$ cat config.mk
export PLATFORM = asap7
export DESIGN_NAME = multicycle_control
export DESIGN_NICKNAME = d
export VERILOG_FILES = /design/src/rtl/multicycle_control.sv
export SDC_FILE = /design/constraint.sdc
export NUM_CORES = 1
export LEC_CHECK = 0
export ABC_CLOCK_PERIOD_IN_PS = 210
export BUFFER_PORTS_ARGS = -buffer_cell BUFx4_ASAP7_75t_R
export CAP_MARGIN = 40
export CORE_MARGIN = 2.5
export CORE_UTILIZATION = 50
export CORNER = BC
export DETAILED_ROUTE_END_ITERATION = 12
export PLACE_DENSITY = 0.81
export SYNTH_ARGS = -nofsm -noshare
export SYNTH_HDL_FRONTEND = slang
export SYNTH_SLANG_ARGS = --single-unit
$ cat constraint.sdc
# times in ps, capacitances in fF
create_clock -name clk -period 210 [get_ports clk]
set_clock_uncertainty 20 [all_clocks]
set_input_delay 21 -clock clk [delete_from_list [all_inputs] [get_ports clk]]
set_output_delay 21 -clock clk [all_outputs]
set_load 1 [all_outputs]
$ cat src/rtl/multicycle_control.sv
// Multi-cycle main control FSM for the Green CPU: fetch, decode, execute,
// memory and writeback sequencing plus a HALT state with external wake.
module multicycle_control #(
    parameter int IW = 16
) (
    input  logic          clk,
    input  logic          rst_n,
    input  logic [IW-1:0] mem_rdata,
    input  logic          mem_ready,
    input  logic          wake,
    output logic          mem_req,
    output logic          mem_we,
    output logic          mem_addr_sel,
    output logic          pc_we,
    output logic          reg_we,
    output logic          wb_sel_mem,
    output logic          alu_src_imm,
    output logic [1:0]    ALUOp,
    output logic [3:0]    funct,
    output logic [2:0]    rd,
    output logic [2:0]    rs,
    output logic [2:0]    rt,
    output logic [5:0]    imm6,
    output logic          halted,
    output logic          illegal_instr,
    output logic          instr_done,
    output logic [2:0]    state_o
);

    typedef enum logic [2:0] {
        S_RESET  = 3'd0,
        S_FETCH  = 3'd1,
        S_DECODE = 3'd2,
        S_EXEC   = 3'd3,
        S_MEM    = 3'd4,
        S_WB     = 3'd5,
        S_HALT   = 3'd6
    } state_t;

    localparam logic [3:0] OP_RTYPE = 4'b0000;
    localparam logic [3:0] OP_LH    = 4'b0001;
    localparam logic [3:0] OP_SH    = 4'b0010;
    localparam logic [3:0] OP_HALT  = 4'b1111;

    state_t        state_q, state_d;
    logic [IW-1:0] ir_q, ir_d;
    logic          is_r, is_lh, is_sh, is_halt;

    always_ff @(posedge clk or negedge rst_n) begin
        if (!rst_n) begin
            state_q <= S_RESET;
            ir_q    <= '0;
        end else begin
            state_q <= state_d;
            ir_q    <= ir_d;
        end
    end

    assign is_r    = (ir_q[15:12] == OP_RTYPE);
    assign is_lh   = (ir_q[15:12] == OP_LH);
    assign is_sh   = (ir_q[15:12] == OP_SH);
    assign is_halt = (ir_q[15:12] == OP_HALT);

    // Fields come straight from the ir, so they read 0 while it is cleared by reset.
    assign funct   = {1'b0, ir_q[2:0]};
    assign rd      = ir_q[11:9];
    assign rs      = ir_q[8:6];
    assign rt      = ir_q[5:3];
    assign imm6    = ir_q[5:0];
    assign state_o = state_q;

    always_comb begin
        state_d       = state_q;
        ir_d          = ir_q;
        mem_req       = 1'b0;
        mem_we        = 1'b0;
        mem_addr_sel  = 1'b0;
        pc_we         = 1'b0;
        reg_we        = 1'b0;
        wb_sel_mem    = 1'b0;
        alu_src_imm   = 1'b0;
        ALUOp         = 2'b00;
        halted        = 1'b0;
        illegal_instr = 1'b0;
        instr_done    = 1'b0;
        case (state_q)
            S_RESET: state_d = S_FETCH;
            S_FETCH: begin
                mem_req = 1'b1;
                if (mem_ready) begin
                    ir_d    = mem_rdata;
                    pc_we   = 1'b1;
                    state_d = S_DECODE;
                end
            end
            S_DECODE: begin
                if (is_r || is_lh || is_sh) begin
                    state_d = S_EXEC;
                end else if (is_halt) begin
                    instr_done = 1'b1;
                    state_d    = S_HALT;
                end else begin
                    // Undefined opcodes retire as a NOP.
                    illegal_instr = 1'b1;
                    instr_done    = 1'b1;
                    state_d       = S_FETCH;
                end
            end
            S_EXEC: begin
                if (is_r) begin
                    ALUOp   = 2'b10;
                    state_d = S_WB;
                end else begin
                    alu_src_imm = 1'b1;
                    state_d     = S_MEM;
                end
            end
            S_MEM: begin
                mem_req      = 1'b1;
                mem_addr_sel = 1'b1;
                mem_we       = is_sh;
                alu_src_imm  = 1'b1;
                if (mem_ready) begin
                    if (is_lh) begin
                        state_d = S_WB;
                    end else begin
                        instr_done = 1'b1;
                        state_d    = S_FETCH;
                    end
                end
            end
            S_WB: begin
                reg_we     = 1'b1;
                wb_sel_mem = is_lh;
                instr_done = 1'b1;
                state_d    = S_FETCH;
            end
            S_HALT: begin
                halted = 1'b1;
                if (wake) state_d = S_FETCH;
            end
            default: state_d = S_RESET;
        endcase
    end

endmodule
==> flow_metrics.tcl, run 1 <==
set metrics [dict create \
    outcome "finished with violations" \
    violations "setup timing" \
    num_vias 1671 \
    clock-root-buffer "BUFx2" \
    startpoint_type "flip-flop" \
    avgRoutedWirePerCell_um 1.92 \
    vias_per_cell 5.78 \
    slowest_stage "DFFASRHQNx1" \
    drive_gt1_share_pct 60.3 \
    leakage_uw 0.0159 \
    clk_latency_ps 35 \
    drc 0 \
    yosys_warnings 1 \
    coreArea_um2 33.7 \
    htreeDepth 1 \
    yosysUniqueCellTypes 32 \
    synthFlopType "DFFASRHQNx1" \
    nFillCells 133 \
    swShare_pct 36.2 \
    pwr-share-seq_pct 24.1 \
    comb_power_share_pct 68.0 \
    power_uw 1220 \
    fin_util_pct 85.6 \
    grt_max_degree 20 \
    wirelength_um 556 \
    hold_viol 0 \
    die_h_um 11.0 \
    cts_tree "done" \
    r2r_setup_slack_ps 8 \
    die_w_um 11.0 \
    io-pin-count 54 \
    setup_ws_ps -6.51 \
    worstPathMaxFanout 4 \
    cp.arrival_ps 176 \
    p_clk_share_pct 7.8 \
    period_minus_slack_ps 217 \
    max-slew-margin-rel_pct 80.4 \
    setup_viol 4 \
    p_int_uw 775 \
    area_growth_pct 59.0 \
    fin_nets 268 \
    numCtsBuffers 3 \
    worst-slew-pin-transition_ps 62.6 \
    drt_first_pass_iters 2 \
    synth_cells 139 \
    io_buffers 51 \
    fp-row-count 21 \
    antenna_left 0 \
    dieArea_um2 121 \
    synth_compound_area_share_pct 17.6 \
    ys_seq_area_share_pct 39.7 \
    grt_pass1_wl_um 825 \
    drv_slew 0 \
    synth_seq_cells 19 \
    maxCapViolations 0 \
    synth-simple-area-share_pct 20.0 \
    globalRouteOverflowTotal 0 \
    gp_congestion 0.511 \
    clock.fmax_mhz 4620 \
    synth_xor_area_share_pct 0.884 \
    drtIter0Drc 37 \
    synthAdderAreaFrac_pct 0 \
    start_util_pct 53.9 \
    hold_path.class "input port to flip-flop" \
    track_usage_pct 5.34 \
    required_ps 169 \
    synthArstFlopShare_pct 100 \
    p_per_area_mw_per_mm2 42100 \
    critPathKind "flip-flop to primary output" \
    avgSynthCellArea_um2 0.130 \
    rsz0062_at_grt "true" \
    cts_sinks 19 \
    layout.cells.non_filler 289 \
    syn_area_um2 18.1 \
    p_sw_uw 440 \
    pre_cts_slack_ps 16.8 \
    max_stage_delay_ps 48 \
    dpl.cell_count 228 \
    first_global_vias 1601 \
    min_period_over_period_pct 103 \
    clk_pin_slew_ps 25 \
    hpwl_um 362 \
    end_kind "primary output" \
    antenna_cells 0 \
    clockBufferDepth 2 \
    synth_comb_area_leader "buffers and inverters" \
    peakVddDrop_v 0.0109 \
    crit_chain "BUFx3 > AND4x2 > OAI21x1 > AO32x1 > BUFx4f" \
    hold_slack_ps 6.26 \
]
[placed cells by master (no fill, tap or decap), types with 2 or more instances in the layout]
cell type and n:
OAI21x1 3, NOR2x1 17, AND3x4 2, AND4x2 2, OR2x2 2, AO32x1 3
INVx1 16, BUFx3 19, AO21x2 13, BUFx4f 4, TIEHIx1 19, OR4x1 2
AND4x1 2, OA21x2 2, AO21x1 4, NAND2x1 4, TIELOx1 2, BUFx6f 8
DFFASRHQNx1 19, BUFx4 44, AND3x1 4, OR3x1 2, INVx2 3, BUFx2 41
[registers in the layout, indices dropped and copies added, names as in the netlist]
signal / flops
ir_q: 16
state_o: 3
[worst max-delay path, delay by kind of cell (launching register included)]
kind                   cells  cell delay, ps
buffers and inverters      2              32
DFF                        1              48
and+or+nand+nor            1              31
AOI/OAI and AO/OA          2              29
[final cells by class]
class,instances,area [um2],area share (%)
tap,42,1.22,4.25
multi-input combinational,70,7.46,25.9
timing repair buffer,113,10.6,36.6
sequential,19,7.20,25.0
clock buffer,4,0.452,1.57
inverter,20,1.02,3.54
tie,21,0.919,3.19
[through the flow]
stage | setup TNS (ps) | instance area, um2
after detailed placement | 0 | 23.0
after global placement | 0 | 23.0
after floorplan | 0 | 19.0
after global routing | -36.9 | 28.8
final | -17.3 | 28.8
after CTS | -7.15 | 28.2
[layer usage]
| layer | part of all wire (%) | wire length [um] | track usage (%) |
|---|---|---|---|
| M2 | 26 | 146 | 8.28 |
| M3 | 52 | 289 | 12.0 |
| M4 | 14 | 79 | 3.69 |
| M5 | 7.2 | 40 | 2.03 |
| M6 | 0 | 0 | 0 |
| M7 | 0 | 0 | 0 |
[worst paths after layout]
path / end / start / depth (start not counted)
max: instr_done / ir_q[13]$_DFFE_PN0P_ / 5
min: ir_q[0]$_DFFE_PN0P_ / mem_rdata[0] / 4
max reg2reg: state_o[0]$_DFFE_PN0P_ / state_o[1]$_DFFE_PN0P_ / 5
min reg2reg: ir_q[1]$_DFFE_PN0P_ / ir_q[1]$_DFFE_PN0P_ / 2
max in group asynchronous: ir_q[6]$_DFFE_PN0P_ / rst_n / 4
min in group asynchronous: ir_q[4]$_DFFE_PN0P_ / rst_n / 4
[repair_timing]
item | in CTS | in global routing
hold endpoints to repair | 38 | 0
hold buffers | 38 | 0
setup buffers | 16 | 4
gates resized for setup | 13 | 10
pin swaps | 6 | 8
endpoints found under the setup margin | 8 | 8
[kinds of logic after synthesis]
family | after synthesis
flops | 19
other cells | 2
buf+inv | 48
simple gates | 40
xor+xnor | 1
compound gates | 29
[synth_stat cells, types with 2 or more instances]
cell / number / area [um2]
AO21x2: 13 / 1.33
DFFASRHQNx1: 19 / 7.20
BUFx2: 20 / 1.46
OR2x2: 2 / 0.175
OR4x1: 2 / 0.204
BUFx12f: 3 / 0.787
NOR2x1: 17 / 1.49
INVx2: 2 / 0.117
AO21x1: 4 / 0.350
OA21x2: 2 / 0.204
NAND2x1: 5 / 0.437
OAI21x1: 3 / 0.350
OR3x1: 2 / 0.175
BUFx6f: 2 / 0.292
INVx1: 17 / 0.744
AND4x1: 3 / 0.306
AND3x1: 6 / 0.525
AO32x1: 3 / 0.350
[power groups by stage]
stage | Combinational (uW) | Sequential, uW | Clock [uW]
floorplan | 527 | 290 | 0
global placement | 629 | 304 | 0
detailed placement | 635 | 307 | 0
CTS | 782 | 291 | 94.8
global route | 861 | 297 | 99.7
finish | 827 | 293 | 95.2
(Power assumes the default switching activity.)
==> run 2, diff against run 1 <==
Settings changed: ABC_AREA set to 1.
==> run 2 against run 1 <==
  * The flow still finishes with violations (setup timing)
  * Highest routed layer unchanged
  * Worst hold slack lost 2.3 ps
  * Critical path depth increased by 2
  * Total power shrank 8.9%
  * Count of clock-buffer cells in the layout stayed put
  * Die area rose by 2.0%
  * Critical endpoint unchanged
  * Sequential power shrank 12%
  * Cell count fell by 1.7%
  * Non-clock buffer count is 17 lower
  * Clock power fell by 30%
  * Synthesized cell count rose by 7.2%
==> flow_metrics.tcl, run 2 <==
set metrics [dict create \
    outcome "finished with violations" \
    violations "setup timing" \
    postPlaceCellArea_um2 24.3 \
    wirelength_um 486 \
    first_global_vias 1491 \
    io_buffers 51 \
    avgRoutedWirePerCell_um 1.71 \
    clock-root-buffer "BUFx2" \
    required_ps 169 \
    num_vias 1493 \
    cts_sinks 19 \
    end_kind "primary output" \
    die_w_um 11.1 \
    hold_path.class "input port to flip-flop" \
    setup_ws_ps -3.93 \
    cts_tree "done" \
    worstPathMaxFanout 3 \
    max-slew-margin-rel_pct 81.2 \
    yosys_warnings 1 \
    antenna_left 0 \
    drtIter0Drc 13 \
    grt_max_degree 20 \
    io-pin-count 54 \
    clockBufferDepth 2 \
    drive_gt1_share_pct 53.7 \
    htreeDepth 1 \
    avgSynthCellArea_um2 0.126 \
    hold_viol 0 \
    clk_latency_ps 33 \
    vias_per_cell 5.26 \
    gp_congestion 0.483 \
    cp.arrival_ps 173 \
    fin_nets 263 \
    start_util_pct 54.8 \
    grt_pass1_wl_um 744 \
    fin_area_um2 28.8 \
    largest_register "ir_q" \
    drt_first_pass_iters 2 \
    critPathKind "flip-flop to primary output" \
    synth.most_common_cell "INVx1" \
    numCtsBuffers 3 \
    leakage_uw 0.0166 \
    synthTopCellsByArea "DFFASRHQNx1 38%, BUFx2 8.1%, AND3x1 7.0%" \
    hpwl_um 370 \
    synth_top_area_share_pct 38.3 \
    die_h_um 11.1 \
    drc 0 \
    startpoint_type "flip-flop" \
    clock.fmax_mhz 4670 \
    final_common_cell "BUFx4" \
    rsz0062_at_grt "true" \
    maxCapViolations 0 \
    min_period_over_period_pct 102 \
    dpl.cell_count 240 \
    clk_pin_slew_ps 24 \
    area_growth_pct 53.2 \
    pre_cts_slack_ps 12.4 \
    syn_area_um2 18.8 \
    synth_seq_cells 19 \
    track_usage_pct 4.72 \
    p_per_area_mw_per_mm2 38500 \
    layout.cells.non_filler 284 \
    peakVddDrop_v 0.0119 \
    synthFlopType "DFFASRHQNx1" \
    synth_cells 149 \
    synthArstFlopShare_pct 100 \
    yosysUniqueCellTypes 29 \
    nFillCells 166 \
    setup_viol 4 \
    ys_seq_area_share_pct 38.3 \
    period_minus_slack_ps 214 \
    coreArea_um2 34.3 \
    antenna_cells 0 \
    dieArea_um2 124 \
    final_cell_mix "45 x BUFx4, 26 x BUFx2, 20 x INVx1, 19 x DFFASRHQNx1, 19 x TIEHIx1" \
    synth_common_cells "24 x INVx1, 21 x BUFx2, 19 x DFFASRHQNx1" \
    worst-slew-pin-transition_ps 60.0 \
    fp-row-count 21 \
    largest_reg_flops 16 \
    yosysTopAreaCell "DFFASRHQNx1" \
    globalRouteOverflowTotal 0 \
    drv_slew 0 \
]
[run 2: layer usage]
layer	GRT usage, %	up-vias	routed length, um
M1	-	602	-
M2	8.49	765	156
M3	8.64	98	219
M4	3.57	28	69
M5	2.68	0	41
M6	0	0	0
M7	0	-	0
[run 2: worst paths after layout]
path                       cells after the start  slack [ps]                      to                   start
setup reg to reg                               9           7  state_o[0]$_DFFE_PN0P_  state_o[0]$_DFFE_PN0P_
hold reg to reg                                2          29     ir_q[6]$_DFFE_PN0P_     ir_q[6]$_DFFE_PN0P_
min in group asynchronous                      4          10     ir_q[9]$_DFFE_PN0P_                   rst_n
max in group asynchronous                      4         145  state_o[1]$_DFFE_PN0P_                   rst_n
setup / recovery                               7          -4              instr_done  state_o[1]$_DFFE_PN0P_
hold / removal                                 4           4     ir_q[5]$_DFFE_PN0P_            mem_rdata[5]
[run 2: cell type report]
class	instances	area [um2]	share of cell area, %
timing repair buffer	96	9.40	32.7
inverter	28	1.59	5.52
multi-input combinational	74	8.16	28.4
tap	42	1.22	4.25
clock buffer	4	0.292	1.01
tie	21	0.919	3.19
sequential	19	7.20	25.0
[run 2: critical path: stages, from the launching register on]
cell and delay, ps:
DFFASRHQNx1 49, BUFx6f 18, INVx5 6, NAND2x2 9, NOR2x2 10, AO21x1 16, AO21x1 17, BUFx4f 13
[run 2: metrics by stage]
| stage | total power, uW | utilization (%) | hold WS [ps] | setup TNS (ps) |
|---|---|---|---|---|
| finish | 1110 | 84.0 | 3.98 | -5.83 |
| global route | 1150 | 84.0 | 3.11 | -39.9 |
| CTS | 1050 | 80.1 | 0.0390 | -10.1 |
| detailed placement | 907 | 70.9 | 10.4 | 0 |
| global placement | 899 | 70.9 | 10.4 | 0 |
| floorplan | 751 | - | -15.9 | 0 |
[run 2: timing repair]
item,4_1_cts,5_1_grt
endpoints found under the setup margin,9,9
hold endpoints to repair,37,2
cloned,0,0
resized for setup,8,14
hold buffers,21,1
pin swaps,3,8
setup buffers,9,9
[run 2: kinds of logic (layout without fill, tap and decap cells)]
family	count (synthesis)	in the layout	share of synthesized area (%)
buffers and inverters	54	128	20.0
AO/OA/AOI/OAI	25	25	13.4
adder cells (fa/ha/maj)	1	1	0.698
AND/OR/NAND/NOR	48	48	27.1
other	2	21	0.465
flip-flops	19	19	38.3
[run 2: power by group]
part           internal, uW  total (uW)  leakage, uW  switching [uW]
combinational           423         784       0.0143             361
sequential              225         257      0.00217            31.8
clock                  25.5        66.9     0.000174            41.4
==> run 3, diff against run 2 <==
Settings changed: ABC_AREA 1 to not set, ABC_CLOCK_PERIOD_IN_PS 210 to 195, CORE_UTILIZATION 50 to 45, PLACE_DENSITY 0.81 to 0.77.
Clock period 210 ps to 195 ps, I/O delays scaled along.
==> run 3 against run 2 <==
  * The flow still finishes with violations (setup timing)
  * Via count grew 17%
  * Die area grew 4.0%
  * Utilization shrank 2.1 points
  * Combinational power grew 27%
  * Cell count grew 6.3%
  * Routed wire length grew 22%
  * Register-to-register slack lost 8 ps
  * Critical path depth shrank 1
  * Design area grew 5.8%
  * Sequential power grew 21%
  * Non-clock buffer count grew 28
  * Setup slack lost 21 ps
  * Critical path type unchanged
==> flow_metrics.tcl, run 3 (synthesized netlist as in run 1, its figures left out) <==
set metrics [dict create \
    pre_cts_slack_ps 3.21 \
    maxCapViolations 0 \
    p_per_area_mw_per_mm2 46400 \
    r2r_start "state_o[1]$_DFFE_PN0P_" \
    setup_viol 10 \
    p_clk_share_pct 7.3 \
    io-pin-count 54 \
    vias_per_cell 5.78 \
    grt_pass1_wl_um 899 \
    track_usage_pct 5.62 \
    leakage_uw 0.0179 \
    grt_max_degree 20 \
    crit_buf_inv 3 \
    io_buffers 51 \
    gp_congestion 0.500 \
    coreArea_um2 37.2 \
    drv_slew 0 \
    outcome "finished with violations" \
    fp-row-count 22 \
    hpwl_um 378 \
    clock-root-buffer "BUFx2" \
    wl_m3_um 325 \
    wl_m4_um 75 \
    first_global_vias 1736 \
    avgRoutedWirePerCell_um 1.97 \
    hold_viol 0 \
    min_from "mem_rdata[0]" \
    p_int_uw 917 \
    critPathKind "flip-flop to primary output" \
    peakVddDrop_v 0.0131 \
    startpoint_type "flip-flop" \
    worst-slew-pin-transition_ps 60.9 \
    slowest_stage "DFFASRHQNx1" \
    cts_sinks 19 \
    hold_path.class "input port to flip-flop" \
    crit_chain "BUFx3 > AND4x1 > OR3x1 > INVx1 > OR2x2 > BUFx6f" \
    final_cell_mix "41 x BUFx4, 40 x BUFx2, 21 x BUFx3, 19 x DFFASRHQNx1, 19 x TIEHIx1" \
    drc 0 \
    required_ps 156 \
    cts_tree "done" \
    pwr-share-seq_pct 22.1 \
    clk_latency_ps 33 \
    htreeDepth 1 \
    globalRouteOverflowTotal 0 \
    wirelength_um 594 \
    clockBufferDepth 2 \
    fin_setup_tns_ps -111 \
    drive_gt1_share_pct 61.6 \
    die_w_um 11.3 \
    p_sw_uw 496 \
    max_stage_delay_ps 50 \
    period_minus_slack_ps 220 \
    setup_ws_ps -24.9 \
    worstRegToRegCells 6 \
    largest_reg_flops 16 \
    clk_pin_slew_ps 25 \
    holdPathEnd "ir_q[0]$_DFFE_PN0P_" \
    end_kind "primary output" \
    rsz0062_at_grt "true" \
    antenna_left 0 \
    area_growth_pct 68.0 \
    antenna_cells 0 \
    drtIter0Drc 21 \
    die_h_um 11.3 \
    min_period_over_period_pct 113 \
    dieArea_um2 129 \
    timing.rr.end "state_o[0]$_DFFE_PN0P_" \
    swShare_pct 35.1 \
    hold_path_depth 4 \
    worstPathMaxFanout 4 \
    cp_top_family "simple AND/OR/NAND/NOR gates" \
    max-slew-margin-rel_pct 81.0 \
    num_vias 1746 \
    comb_power_share_pct 70.7 \
    fin_nets 279 \
    r2r_setup_slack_ps -1 \
    cp.arrival_ps 180 \
    drt_first_pass_iters 4 \
    start_util_pct 48.7 \
    largest_register "ir_q" \
    m2_length_um 159 \
    numCtsBuffers 3 \
    violations "setup timing" \
    power_uw 1410 \
    final_common_cell "BUFx4" \
    clock.fmax_mhz 4550 \
]
-- run 3: worst max path at each step --
stage                                       from                    to  cells after the start
final                       ir_q[12]$_DFFE_PN0P_           alu_src_imm                      6
after global routing        ir_q[12]$_DFFE_PN0P_           alu_src_imm                      6
after CTS                   ir_q[12]$_DFFE_PN0P_           alu_src_imm                      6
after detailed placement  state_o[0]$_DFFE_PN0P_  ir_q[13]$_DFFE_PN0P_                      7
after global placement    state_o[0]$_DFFE_PN0P_  ir_q[14]$_DFFE_PN0P_                      7
after floorplan           state_o[0]$_DFFE_PN0P_  ir_q[10]$_DFFE_PN0P_                      6
-- run 3: power groups by stage --
stage                     combinational (uW)  sequential, uW  clock (uW)
after global routing                    1030             316         108
after detailed placement                 709             328           0
after global placement                   700             326           0
after floorplan                          568             313           0
final                                    998             312         102
after CTS                                975             310         103
-- run 3: routing by layer --
metal | GRT usage (%) | share of wire (%) | up-vias
M4 | 3.22 | 13 | 42
M7 | 0 | 0 | -
M1 | - | - | 645
M3 | 13.2 | 55 | 142
M2 | 8.89 | 27 | 917
M6 | 0 | 0 | 0
M5 | 1.73 | 5.6 | 0
-- run 3: metrics by stage --
stage	instances	area, um2	utilization (%)	hold slack, ps
4_1_cts	300	30.2	81.2	1.79
3_3_place_gp	233	23.5	63.1	8.86
3_5_place_dp	233	23.5	63.1	8.85
6_report	302	30.5	81.9	5.36
5_1_grt	302	30.5	81.9	3.96
2_1_floorplan	158	19.0	-	-17.4
-- run 3: worst register-to-register path: stages, from the launching register on --
cell and delay, ps:
DFFASRHQNx1 48, BUFx6f 18, BUFx6f 14, BUFx6f 13
OR4x1 32, OA211x2 31, OA22x2 19
-- run 3: timing repair --
item                                   CTS  global route
setup endpoints to repair               10            18
pin swaps                               10             9
endpoints found under the hold margin   38             0
gates cloned                             1             0
gates resized for setup                 35             7
setup buffers                           25             3
hold buffers                            37             0
-- run 3: final cells by class --
type                       count  area (um2)
clock buffer                   4       0.452
tap                           44        1.28
multi-input combinational     70        7.29
tie                           21       0.919
sequential                    19        7.20
inverter                      20        1.02
fill                         151        6.74
timing repair buffer         124        12.3
